`src/rtl/vlc_stream_serializer_pkg.sv`:
```
// Shared defaults and FSM state encoding for the VLC bit-stream serializer.
package vlc_stream_serializer_pkg;

  localparam int VLC_CODE_W     = 16;
  localparam int VLC_LEN_W      = 5;
  localparam int VLC_FIFO_DEPTH = 16;

  typedef enum logic {
    ST_IDLE  = 1'b0,
    ST_SHIFT = 1'b1
  } vlc_state_e;

endpackage

```
`src/rtl/vlc_sync_fifo.sv`:
```
// Synchronous FIFO with registered write and combinational read data.
// Pointers carry one extra wrap bit so full and empty are distinguishable.
module vlc_sync_fifo #(
  parameter int DEPTH = 16,
  parameter int WIDTH = 21,
  parameter int CNT_W = $clog2(DEPTH) + 1
) (
  input  logic             clk,
  input  logic             rst,
  input  logic             push,
  input  logic [WIDTH-1:0] wr_data,
  input  logic             pop,
  output logic [WIDTH-1:0] rd_data,
  output logic             full,
  output logic             empty,
  output logic [CNT_W-1:0] count
);

  localparam int AW = $clog2(DEPTH);

  logic [WIDTH-1:0] mem [DEPTH];
  logic [CNT_W-1:0] wptr, rptr;

  always_ff @(posedge clk or negedge rst) begin
    if (!rst) begin
      wptr <= '0;
      rptr <= '0;
    end else begin
      if (push) wptr <= wptr + CNT_W'(1);
      if (pop)  rptr <= rptr + CNT_W'(1);
    end
  end

  always_ff @(posedge clk) begin
    if (push) mem[wptr[AW-1:0]] <= wr_data;
  end

  assign rd_data = mem[rptr[AW-1:0]];
  assign empty   = (wptr == rptr);
  assign full    = (wptr[AW] != rptr[AW]) && (wptr[AW-1:0] == rptr[AW-1:0]);
  assign count   = wptr - rptr;

endmodule

```
`src/rtl/vlc_stream_serializer.sv`:
```
// Buffers {len, code} codewords and emits them as a valid/ready bit stream,
// MSB-first or LSB-first per word, with gapless word-to-word hand-off.
module vlc_stream_serializer
  import vlc_stream_serializer_pkg::*;
#(
  parameter int CODE_W = VLC_CODE_W,
  parameter int LEN_W  = VLC_LEN_W,
  parameter int DEPTH  = VLC_FIFO_DEPTH,
  parameter int CNT_W  = $clog2(DEPTH) + 1
) (
  input  logic                    clk,
  input  logic                    rst,
  input  logic [LEN_W+CODE_W-1:0] d_in,
  input  logic                    din_valid,
  output logic                    din_ready,
  input  logic                    lsb_first,
  output logic                    d_out,
  output logic                    dout_valid,
  input  logic                    dout_ready,
  output logic                    dout_last,
  output logic [CNT_W-1:0]        fifo_count,
  output logic                    fifo_full,
  output logic                    fifo_empty,
  output logic                    len_err
);

  localparam int WORD_W = LEN_W + CODE_W;

  vlc_state_e        state, state_nxt;
  logic [WORD_W-1:0] rd_word;
  logic [LEN_W-1:0]  rd_len, rd_len_eff, remaining;
  logic [CODE_W-1:0] rd_code, shreg;
  logic              order_lsb, push, pop, load, take, last_take;

  function automatic logic [LEN_W-1:0] clamp_len(input logic [LEN_W-1:0] l);
    if (int'(l) > CODE_W) return LEN_W'(CODE_W);
    return l;
  endfunction

  // Left-justify the active bits so MSB-first always shifts out of the top bit.
  function automatic logic [CODE_W-1:0] align_msb(input logic [CODE_W-1:0] c,
                                                  input logic [LEN_W-1:0]  l);
    int sh;
    sh = CODE_W - int'(l);
    return c << sh;
  endfunction

  vlc_sync_fifo #(
    .DEPTH (DEPTH),
    .WIDTH (WORD_W),
    .CNT_W (CNT_W)
  ) u_fifo (
    .clk     (clk),
    .rst     (rst),
    .push    (push),
    .wr_data (d_in),
    .pop     (pop),
    .rd_data (rd_word),
    .full    (fifo_full),
    .empty   (fifo_empty),
    .count   (fifo_count)
  );

  assign din_ready              = !fifo_full;
  assign push                   = din_valid && din_ready;
  assign {rd_len, rd_code}      = rd_word;
  assign rd_len_eff             = clamp_len(rd_len);
  assign take                   = (state == ST_SHIFT) && dout_ready;
  assign last_take              = take && (remaining == LEN_W'(1));
  assign pop                    = !fifo_empty && ((state == ST_IDLE) || last_take);
  assign load                   = pop && (rd_len != '0);

  always_ff @(posedge clk or negedge rst) begin
    if (!rst) state <= ST_IDLE;
    else      state <= state_nxt;
  end

  always_comb begin
    state_nxt = state;
    case (state)
      ST_IDLE:  if (load) state_nxt = ST_SHIFT;
      ST_SHIFT: if (last_take) state_nxt = load ? ST_SHIFT : ST_IDLE;
      default:  state_nxt = ST_IDLE;
    endcase
  end

  always_ff @(posedge clk or negedge rst) begin
    if (!rst) begin
      remaining <= '0;
      order_lsb <= 1'b0;
      len_err   <= 1'b0;
    end else begin
      len_err <= pop && (int'(rd_len) > CODE_W);
      if (load) begin
        remaining <= rd_len_eff;
        order_lsb <= lsb_first;
      end else if (take) begin
        remaining <= remaining - LEN_W'(1);
      end
    end
  end

  always_ff @(posedge clk) begin
    if (load)      shreg <= lsb_first ? rd_code : align_msb(rd_code, rd_len_eff);
    else if (take) shreg <= order_lsb ? (shreg >> 1) : (shreg << 1);
  end

  // Outputs are gated by the registered state so they read 0 whenever idle.
  assign dout_valid = (state == ST_SHIFT);
  assign d_out      = dout_valid && (order_lsb ? shreg[0] : shreg[CODE_W-1]);
  assign dout_last  = dout_valid && (remaining == LEN_W'(1));

endmodule

```
`config.mk`:
```
export PLATFORM = ihp-sg13g2
export DESIGN_NAME = vlc_stream_serializer
export DESIGN_NICKNAME = d
export VERILOG_FILES = /design/src/rtl/vlc_stream_serializer_pkg.sv /design/src/rtl/vlc_sync_fifo.sv /design/src/rtl/vlc_stream_serializer.sv
export SDC_FILE = /design/constraint.sdc
export NUM_CORES = 1
export LEC_CHECK = 0
export ABC_CLOCK_PERIOD_IN_PS = 2100
export BUFFER_PORTS_ARGS = -buffer_cell sg13g2_buf_4
export CAP_MARGIN = 20
export CORE_ASPECT_RATIO = 0.9
export CORE_MARGIN = 17
export CORE_UTILIZATION = 45
export DETAILED_ROUTE_END_ITERATION = 10
export GPL_TIMING_DRIVEN = 0
export HOLD_SLACK_MARGIN = 0.15
export PLACE_DENSITY = 0.69
export SLEW_MARGIN = 0
export SYNTH_ARGS = -nofsm -noshare
export SYNTH_HDL_FRONTEND = slang
export SYNTH_SLANG_ARGS = --single-unit
```
`constraint.sdc`:
```
create_clock -name clk -period 2.1 [get_ports clk]
set_input_delay 0.105 -clock clk [delete_from_list [all_inputs] [get_ports clk]]
set_output_delay 0.105 -clock clk [all_outputs]
set_load 0.05 [all_outputs]
```
==> results.yml, run 1 <==
placed_design:
  routabilityCongestion: 0.457
  port_buffers: 16
  dpl_cell_area_um2: 37000
  hpwl_um: 52800
  place_ws_ns: -2.32
clocking:
  clk_latency_ns: 0.28
  ctsHtreeMaxLevel: 3
  root_buffer: "buf_16"
  cts_buffers: 56
  tritoncts: "done"
  clock_sinks: 370
  clock_path_buffers: 3
  cts.clk_slew.worst_paths_ns: 0.02
finish:
  num_antenna_cells: 0
  fillers: 3376
  area_growth_pct: 29.9
  stdcell_area_um2: 43500
  nets: 2045
  drive_gt1_share_pct: 16.7
timing:
  fmax_mhz: 459
  final_hold_viol_count: 0
  period_needed_ns: 2.18
  fin_worst_skew_ns: 0.0127
  setup_violations: 11
  setup_slack_ns: -0.0790
  fin_crit_sh_pct: 104
  rsz0062_at_grt: "yes"
  worstMarginPinSlew_ns: 0.260
  drv_slew: 0
  drv_fanout: 0
  slew_headroom_pct: 89.6
  tns_ns: -0.439
setup_path:
  slowest_stage: "mux4_1"
  path_max_fanout: 6
  worstSetupEndpointType: "flop"
  crit_family: "multiplexers"
  required_ns: 2.25
  cp_cell_sequence: "buf_16 > buf_16 > buf_16 > buf_16 > buf_16 > buf_16 > buf_16 > buf_16 > buf_16 > buf_2 > mux4_1 > mux4_1 > mux2_1 > mux2_1 > mux2_1 > a221oi_1 > a22oi_1"
  worstPathArrival_ns: 2.33
  start_kind: "flop"
  cp_slowest_stage_delay_ns: 0.25
  crit_buf_inv: 10
  path_common_cell: "buf_16"
  path_class: "reg2reg"
detailed_routing:
  vias_per_cell: 6.17
  routed_wl_um: 72600
  post_drt_wl_per_cell_um: 36.0
  vias: 12500
  route.metal4.wl_um: 1750
  postRouteAntennaNets: 0
  wl_metal2_um: 37600
  highest_layer: "Metal5"
  drt_pass1_iterations: 5
  metal3_length_um: 33300
  drc: 0
  drt_iter0_drc: 636
run_status:
  outcome: "complete, but fails checks"
  violations: "setup timing"
yosys:
  ys_types: 41
  synth_common_cells: "dfrbpq_1, mux2_1, mux4_1"
  synth.most_common_cell: "dfrbpq_1"
  synth.ff_latch_count: 370
  yosysSeqAreaShare_pct: 54.1
  yosys_warnings: 1
  ys.flop_type: "dfrbpq_1"
  synthCells: 1341
  synthTopCellsByArea: "dfrbpq_1, mux2_1, mux4_1, buf_4, buf_1"
  netlist_area_um2: 33500
  postSynthAreaPerCell_um2: 25.0
  synth_top_area_share_pct: 54.1
  yosysTopAreaCell: "dfrbpq_1"
die:
  rows: 67
  fp.dieW_um: 322
  taps: 0
  die_area_um2: 94200
  io_pins: 38
  die_h_um: 293
  core_um2: 72700
  initial_core_util_pct: 46.1
global_route:
  grt_pass1_wl_um: 105000
  grt_usage_pct: 9.89
  grt_pass1_vias: 12900
  overflow: 0
  grt_max_degree: 9
  antenna_found_initial: 0
pwr:
  power_density_nw_per_um2: 901
  irDropWorstVdd_v: 0.0238
  p_leak_nw: 2230
run:
  maxCapViolations: 0
hold_path:
  min_path_type: "in2async"
cell usage in the layout (no fill, tap or decap), drive strengths merged:
cell         instances
o21ai               29
nor3                10
xnor2               12
inv                 12
and3                 3
nand2               57
a21o                10
tiehi              352
buf                470
nand2b              25
nor4                 5
dfrbpq             370
xor2                10
and4                 1
a21oi               50
and2                18
mux2               366
or3                  1
dlygate4sd3         24
nand3               14
nor2                29
a22oi               36
or4                  1
a221oi               6
nor2b               11
nand4                2
or2                  4
mux4                91
kinds of logic after synthesis:
family                 count (synthesis)  share of synthesized area (%)
flip-flops                           370                           54.1
AO/OA/AOI/OAI                        131                           3.95
XOR/XNOR                              22                          0.953
multiplexers                         457                           30.2
AND/OR/NAND/NOR                      181                           4.76
buffers and inverters                179                           6.03
other                                  1                         0.0217
final cells by class:
class,instances,area (um2),share of cell area [%]
Sequential cell,370,18100,41.7
Multi-Input combinational cell,791,13500,31.0
Timing Repair Buffer,280,4420,10.2
Clock buffer,58,2630,6.05
Tie cell,352,2550,5.87
Buffer,156,2200,5.06
Inverter,12,68.9,0.158
timing repair:
item,CTS,global route
setup buffers,85,55
resized for setup,240,89
hold buffers,24,0
endpoints found under the hold margin,131,0
endpoints found under the setup margin,378,281
pin swaps,40,48
path summary, 6_finish.rpt:
check,start,to,slack [ns],cells past startpoint
worst min register to register,u_fifo.rptr[4],u_fifo.rptr[4],0.29,1
min in group clk,u_fifo.rptr[4],u_fifo.rptr[4],0.29,1
max in group asynchronous,rst,len_err,1.52,3
worst min-delay path,rst,u_fifo.rptr[3],0.29,2
worst max-delay path,u_fifo.rptr[0],shreg[15],-0.08,17
worst max register to register,u_fifo.rptr[0],shreg[15],-0.08,17
sequential cells by signal, summed over array words and instances, names as in the netlist:
name / count
dout_valid: 1
len_err: 1
order_lsb: 1
remaining: 5
shreg: 16
u_fifo.mem: 336
u_fifo.rptr: 5
u_fifo.wptr: 5
report_power, final:
group | internal [mW] | total [mW] | switching [mW]
Sequential | 14.3 | 15.5 | 1.19
Combinational | 10.3 | 17.6 | 7.35
Clock | 4.01 | 6.13 | 2.11
stage by stage:
stage,instances,hold slack [ns],total power [mW],utilization [%]
2_1_floorplan,1692,0.202,25.2,-
3_3_place_gp,1708,0.276,28.3,49.9
3_5_place_dp,1814,0.282,29.0,51.0
4_1_cts,1973,0.244,37.7,58.4
5_1_grt,2019,0.279,40.7,59.8
6_report,2019,0.289,39.2,59.8
layer usage:
layer | up-vias | track usage, %
Metal1 | 6246 | -
Metal2 | 5934 | 23.4
Metal3 | 277 | 16.7
Metal4 | 7 | 0.0453
Metal5 | - | 0
(Power assumes the default switching activity.)
==> run 2: changes to the inputs <==
Settings changed: ABC_AREA set to 1, CORE_UTILIZATION 45 to 26, PLACE_DENSITY 0.69 to 0.46.
==> results.yml, run 2 <==
placed_design:
  routabilityCongestion: 0.455
  hpwl_um: 86000
  port_buffers: 36
  place_ws_ns: -2.29
  dp_cells: 2807
timing:
  final_hold_viol_count: 0
  fin_worst_skew_ns: 0.0102
  rsz0062_at_grt: "yes"
  fin_crit_sh_pct: 107
  worstMarginPinSlew_ns: 0.390
  period_needed_ns: 2.24
  drv_fanout: 0
  setup_violations: 18
  drv_slew: 0
  fmax_mhz: 446
  setup_slack_ns: -0.142
  slew_headroom_pct: 84.5
die:
  io_pins: 38
  die_h_um: 380
  core_um2: 132000
  rows: 91
  taps: 0
  initial_core_util_pct: 26.2
  die_area_um2: 159000
  fp.dieW_um: 418
yosys:
  postSynthAreaPerCell_um2: 15.3
  netlist_area_um2: 34600
  ys_types: 33
  synth_top_area_share_pct: 52.4
  yosysSeqAreaShare_pct: 52.4
  synthCells: 2255
  synth_common_cells: "nand2_1, o21ai_1, dfrbpq_1"
  synth.most_common_cell: "nand2_1"
  yosysTopAreaCell: "dfrbpq_1"
  synth.ff_latch_count: 370
  yosys_warnings: 1
  ys.flop_type: "dfrbpq_1"
  synthTopCellsByArea: "dfrbpq_1, nand2_1, o21ai_1, nand3_1, nand2b_1"
finish:
  num_antenna_cells: 0
  layout_common_cells: "nand2_1, o21ai_1, dfrbpq_1, tiehi, nand3_1"
  final_common_cell: "nand2_1"
  finish.utilization_pct: 34.7
  drive_gt1_share_pct: 18.5
  area_growth_pct: 32.5
  instances_no_fill: 3005
  largest_reg_flops: 336
  nets: 3031
clocking:
  ctsHtreeMaxLevel: 3
  clock_path_buffers: 3
  root_buffer: "buf_16"
  cts_buffers: 56
  clk_latency_ns: 0.29
  cts.clk_slew.worst_paths_ns: 0.03
  clock_sinks: 370
  tritoncts: "done"
detailed_routing:
  post_drt_wl_per_cell_um: 36.8
  vias: 18000
  drt_pass1_iterations: 5
  wl_metal2_um: 54800
  drc: 0
  vias_per_cell: 5.99
  postRouteAntennaNets: 0
  drt_iter0_drc: 1172
  metal3_length_um: 51500
  route.metal4.wl_um: 4150
  routed_wl_um: 110000
run_status:
  outcome: "complete, but fails checks"
  violations: "setup timing"
global_route:
  antenna_found_initial: 0
  grt_max_degree: 9
  grt_pass1_vias: 17800
  grt_usage_pct: 8.85
  grt_pass1_wl_um: 154000
  overflow: 0
setup_path:
  path_class: "reg2reg"
  worstPathArrival_ns: 2.42
  required_ns: 2.28
  path_max_fanout: 8
  worstSetupEndpointType: "flop"
  start_kind: "flop"
run:
  maxCapViolations: 0
pwr:
  power.total_mw: 39.7
  irDropWorstVdd_v: 0.0305
  p_leak_nw: 5690
  power_density_nw_per_um2: 867
hold_path:
  min_path_type: "in2reg"
-- run 2: through the flow --
step	hold WS (ns)	area [um2]	setup TNS [ns]
2_1_floorplan	0.202	37100	0
3_3_place_gp	0.275	37600	-4.96
3_5_place_dp	0.278	38800	-310.52
4_1_cts	0.155	45200	-1.53
5_1_grt	0.172	45800	-4.56
6_report	0.199	45800	-1.33
-- run 2: path summary, 6_finish.rpt --
kind	depth (start not counted)	to	startpoint	slack, ns
setup / recovery	23	shreg[15]	u_fifo.rptr[1]	-0.14
hold / removal	3	u_fifo.mem[15][4]	d_in[4]	0.20
setup reg to reg	23	shreg[15]	u_fifo.rptr[1]	-0.14
hold reg to reg	1	u_fifo.rptr[4]	u_fifo.rptr[4]	0.28
max in group asynchronous	5	u_fifo.rptr[1]	rst	0.95
min in group asynchronous	3	remaining[2]	rst	0.55
-- run 2: layout make-up --
| type | count | area [um2] |
|---|---|---|
| Fill cell | 8582 | 86300 |
| Sequential cell | 370 | 18100 |
| Multi-Input combinational cell | 1613 | 14100 |
| Timing Repair Buffer | 345 | 5050 |
| Buffer | 192 | 2810 |
| Clock buffer | 58 | 2630 |
| Tie cell | 352 | 2550 |
| Inverter | 75 | 506 |
-- run 2: critical path: stages (launching register included) --
cell	delay, ns
dfrbpq_1	0.18
buf_8	0.09
inv_8	0.04
buf_4	0.10
buf_8	0.09
buf_8	0.08
buf_8	0.09
buf_8	0.08
buf_4	0.11
buf_8	0.10
buf_8	0.10
buf_4	0.13
nand3_1	0.12
nand3_1	0.06
nand3_1	0.09
nand2_2	0.06
buf_8	0.08
nand2_1	0.05
o21ai_1	0.07
a22oi_1	0.10
nand2_1	0.05
nand3_1	0.08
nand3_1	0.07
and2_1	0.08
-- run 2: repair_timing --
| item | CTS | global route |
|---|---|---|
| setup endpoints to repair | 377 | 302 |
| hold buffers | 20 | 0 |
| cloned | 0 | 0 |
| pin swaps | 99 | 55 |
| endpoints found under the hold margin | 96 | 0 |
| resized for setup | 433 | 79 |
| setup buffers | 112 | 26 |
-- run 2: kinds of logic after synthesis --
| group | after synthesis | share of synthesized area, % |
|---|---|---|
| AOI/OAI and AO/OA | 501 | 13.4 |
| and+or+nand+nor | 1090 | 25.5 |
| buffers and inverters | 271 | 7.77 |
| xor gates and xnor gates | 18 | 0.756 |
| DFF | 370 | 52.4 |
| other | 1 | 0.0210 |
| muxes | 4 | 0.210 |
-- run 2: where the power goes --
part | internal [mW] | switching (mW)
registers | 14.1 | 1.05
logic | 8.31 | 10.0
clock network | 4.02 | 2.25
total | 26.4 | 13.3
-- run 2: routing by layer --
layer	up-vias	part of all wire (%)	GRT usage, %
Metal5	-	0.037	0
Metal1	8875	-	-
Metal2	8605	50	21.0
Metal3	512	47	14.9
Metal4	8	3.8	0.130
==> run 3: changes to the inputs <==
Settings changed: RECOVER_POWER set to 25.
==> results.yml, run 3 (synthesis gave the netlist of run 2 again) <==
finish:
  drive_gt1_share_pct: 17.5
  final_common_cell: "nand2_1"
  largest_reg_flops: 336
  multi_input_area_um2: 14100
  regArea_um2: 18100
  stdcell_area_um2: 45700
  fillers: 8600
  layout_common_cells: "nand2_1, o21ai_1, dfrbpq_1, tiehi, nand3_1"
  area_growth_pct: 32.1
  num_antenna_cells: 0
  nets: 3031
placed_design:
  port_buffers: 36
  hpwl_um: 86000
  dpl_cell_area_um2: 38800
  routabilityCongestion: 0.455
setup_path:
  reg2reg_from: "u_fifo.rptr[1]"
  worst_r2r_path_depth: 23
  path_max_fanout: 8
  worstReg2RegEnd: "shreg[15]"
  path_class: "reg2reg"
  required_ns: 2.28
  worstPathArrival_ns: 2.43
  rrSetupSlack_ns: -0.15
  start_kind: "flop"
  worstSetupEndpointType: "flop"
pwr:
  pwr-share-clk_pct: 15.9
  irDropWorstVdd_v: 0.0303
  switching_share_pct: 33.7
  p_switching_mw: 13.3
  seq_power_share_pct: 38.2
  p_leak_nw: 5700
  pwr-share-comb_pct: 46.0
  intPower_mw: 26.2
  power_density_nw_per_um2: 867
die:
  core_um2: 132000
  die_h_um: 380
  die_area_um2: 159000
  fp.dieW_um: 418
  rows: 91
  io_pins: 38
  taps: 0
  initial_core_util_pct: 26.2
clocking:
  ctsHtreeMaxLevel: 3
  clk_latency_ns: 0.30
  clock_sinks: 370
  root_buffer: "buf_16"
  cts.clk_slew.worst_paths_ns: 0.03
  cts_buffers: 56
  tritoncts: "done"
  clock_path_buffers: 3
timing:
  drv_fanout: 0
  fmax_mhz: 444
  worstMarginPinSlew_ns: 0.396
  setup_slack_ns: -0.151
  fin_hold_ws_ns: 0.208
  rsz0062_at_grt: "yes"
  drv_slew: 0
  tns_ns: -3.99
  slew_headroom_pct: 84.2
  fin_worst_skew_ns: 0.0121
  final_hold_viol_count: 0
  setup_violations: 120
  fin_crit_sh_pct: 107
  period_needed_ns: 2.25
detailed_routing:
  post_drt_wl_per_cell_um: 36.8
  routed_wl_um: 111000
  vias: 18000
  drt_iter0_drc: 1170
  drt_pass1_iterations: 5
  drc: 0
  postRouteAntennaNets: 0
  vias_per_cell: 5.99
run:
  maxCapViolations: 0
global_route:
  antenna_found_initial: 0
  grt_pass1_vias: 17800
  grt_max_degree: 9
  grt_usage_pct: 8.85
  overflow: 0
  grt_pass1_wl_um: 154000
run_status:
  outcome: "complete, but fails checks"
  violations: "setup timing"
hold_path:
  whs_endpoint: "u_fifo.mem[15][8]"
  worstHoldStart: "d_in[8]"
  min_path_type: "in2reg"
  min_path_cells: 3
## run 3: cell type report
type	count	share of cell area [%]
Multi-Input combinational cell	1613	30.9
Buffer	192	6.12
Clock buffer	58	5.76
Tie cell	352	5.59
Inverter	75	1.10
Timing Repair Buffer	345	10.9
Sequential cell	370	39.7
## run 3: per-layer routing
metal / global-route usage (%) / up-vias / routed length [um]
Metal2: 21.0 / 8662 / 54800
Metal3: 14.9 / 457 / 51600
Metal5: 0 / - / 15
Metal4: 0.130 / 4 / 4120
Metal1: - / 8878 / -
## run 3: repair_timing
| item | 4_1_cts | 5_1_grt |
|---|---|---|
| pin swaps | 99 | 55 |
| hold endpoints to repair | 96 | 0 |
| hold buffers | 20 | 0 |
| setup endpoints to repair | 377 | 302 |
| gates cloned | 0 | 0 |
| setup buffers | 112 | 26 |
| gates resized for setup | 433 | 79 |
## run 3: how the worst max path moves through the flow
stage	endpoint	start	cells after the start	slack (ns)
6_report	shreg[15]	u_fifo.rptr[1]	23	-0.15
5_1_grt	shreg[15]	u_fifo.rptr[0]	24	-0.34
4_1_cts	shreg[13]	u_fifo.rptr[0]	25	-0.16
3_5_place_dp	shreg[14]	u_fifo.rptr[0]	24	-2.29
3_3_place_gp	shreg[14]	u_fifo.rptr[2]	15	-0.67
2_1_floorplan	shreg[0]	u_fifo.rptr[0]	21	0.38
## run 3: power groups by stage
| stage | clock [mW] | combinational (mW) | sequential [mW] |
|---|---|---|---|
| 2_1_floorplan | 0 | 8.97 | 14.8 |
| 3_3_place_gp | 0 | 13.0 | 15.1 |
| 3_5_place_dp | 0 | 13.8 | 15.1 |
| 4_1_cts | 6.30 | 17.6 | 15.1 |
| 5_1_grt | 6.55 | 19.7 | 15.3 |
| 6_report | 6.28 | 18.2 | 15.1 |
## run 3: stage by stage
step | worst slack, ns | instances | util [%] | total power, mW
6_report | -0.151 | 3005 | 34.6 | 39.6
5_1_grt | -0.344 | 3005 | 34.6 | 41.6
4_1_cts | -0.164 | 2985 | 34.3 | 38.9
3_5_place_dp | -2.29 | 2807 | 29.4 | 29.0
3_3_place_gp | -0.671 | 2642 | 28.5 | 28.1
2_1_floorplan | 0.382 | 2606 | - | 23.8
## run 3: worst max-delay path: stages (launching register included)
cell and delay, ns:
dfrbpq_1 0.18, buf_8 0.09, inv_8 0.04, buf_4 0.10, buf_8 0.09, buf_8 0.08
buf_8 0.09, buf_8 0.08, buf_4 0.11, buf_8 0.10, buf_8 0.10, buf_4 0.13
nand3_1 0.12, nand3_1 0.06, nand3_1 0.10, nand2_2 0.06, buf_8 0.08, nand2_1 0.05
o21ai_1 0.07, a22oi_1 0.10, nand2_1 0.05, nand3_1 0.08, nand3_1 0.07, and2_1 0.09
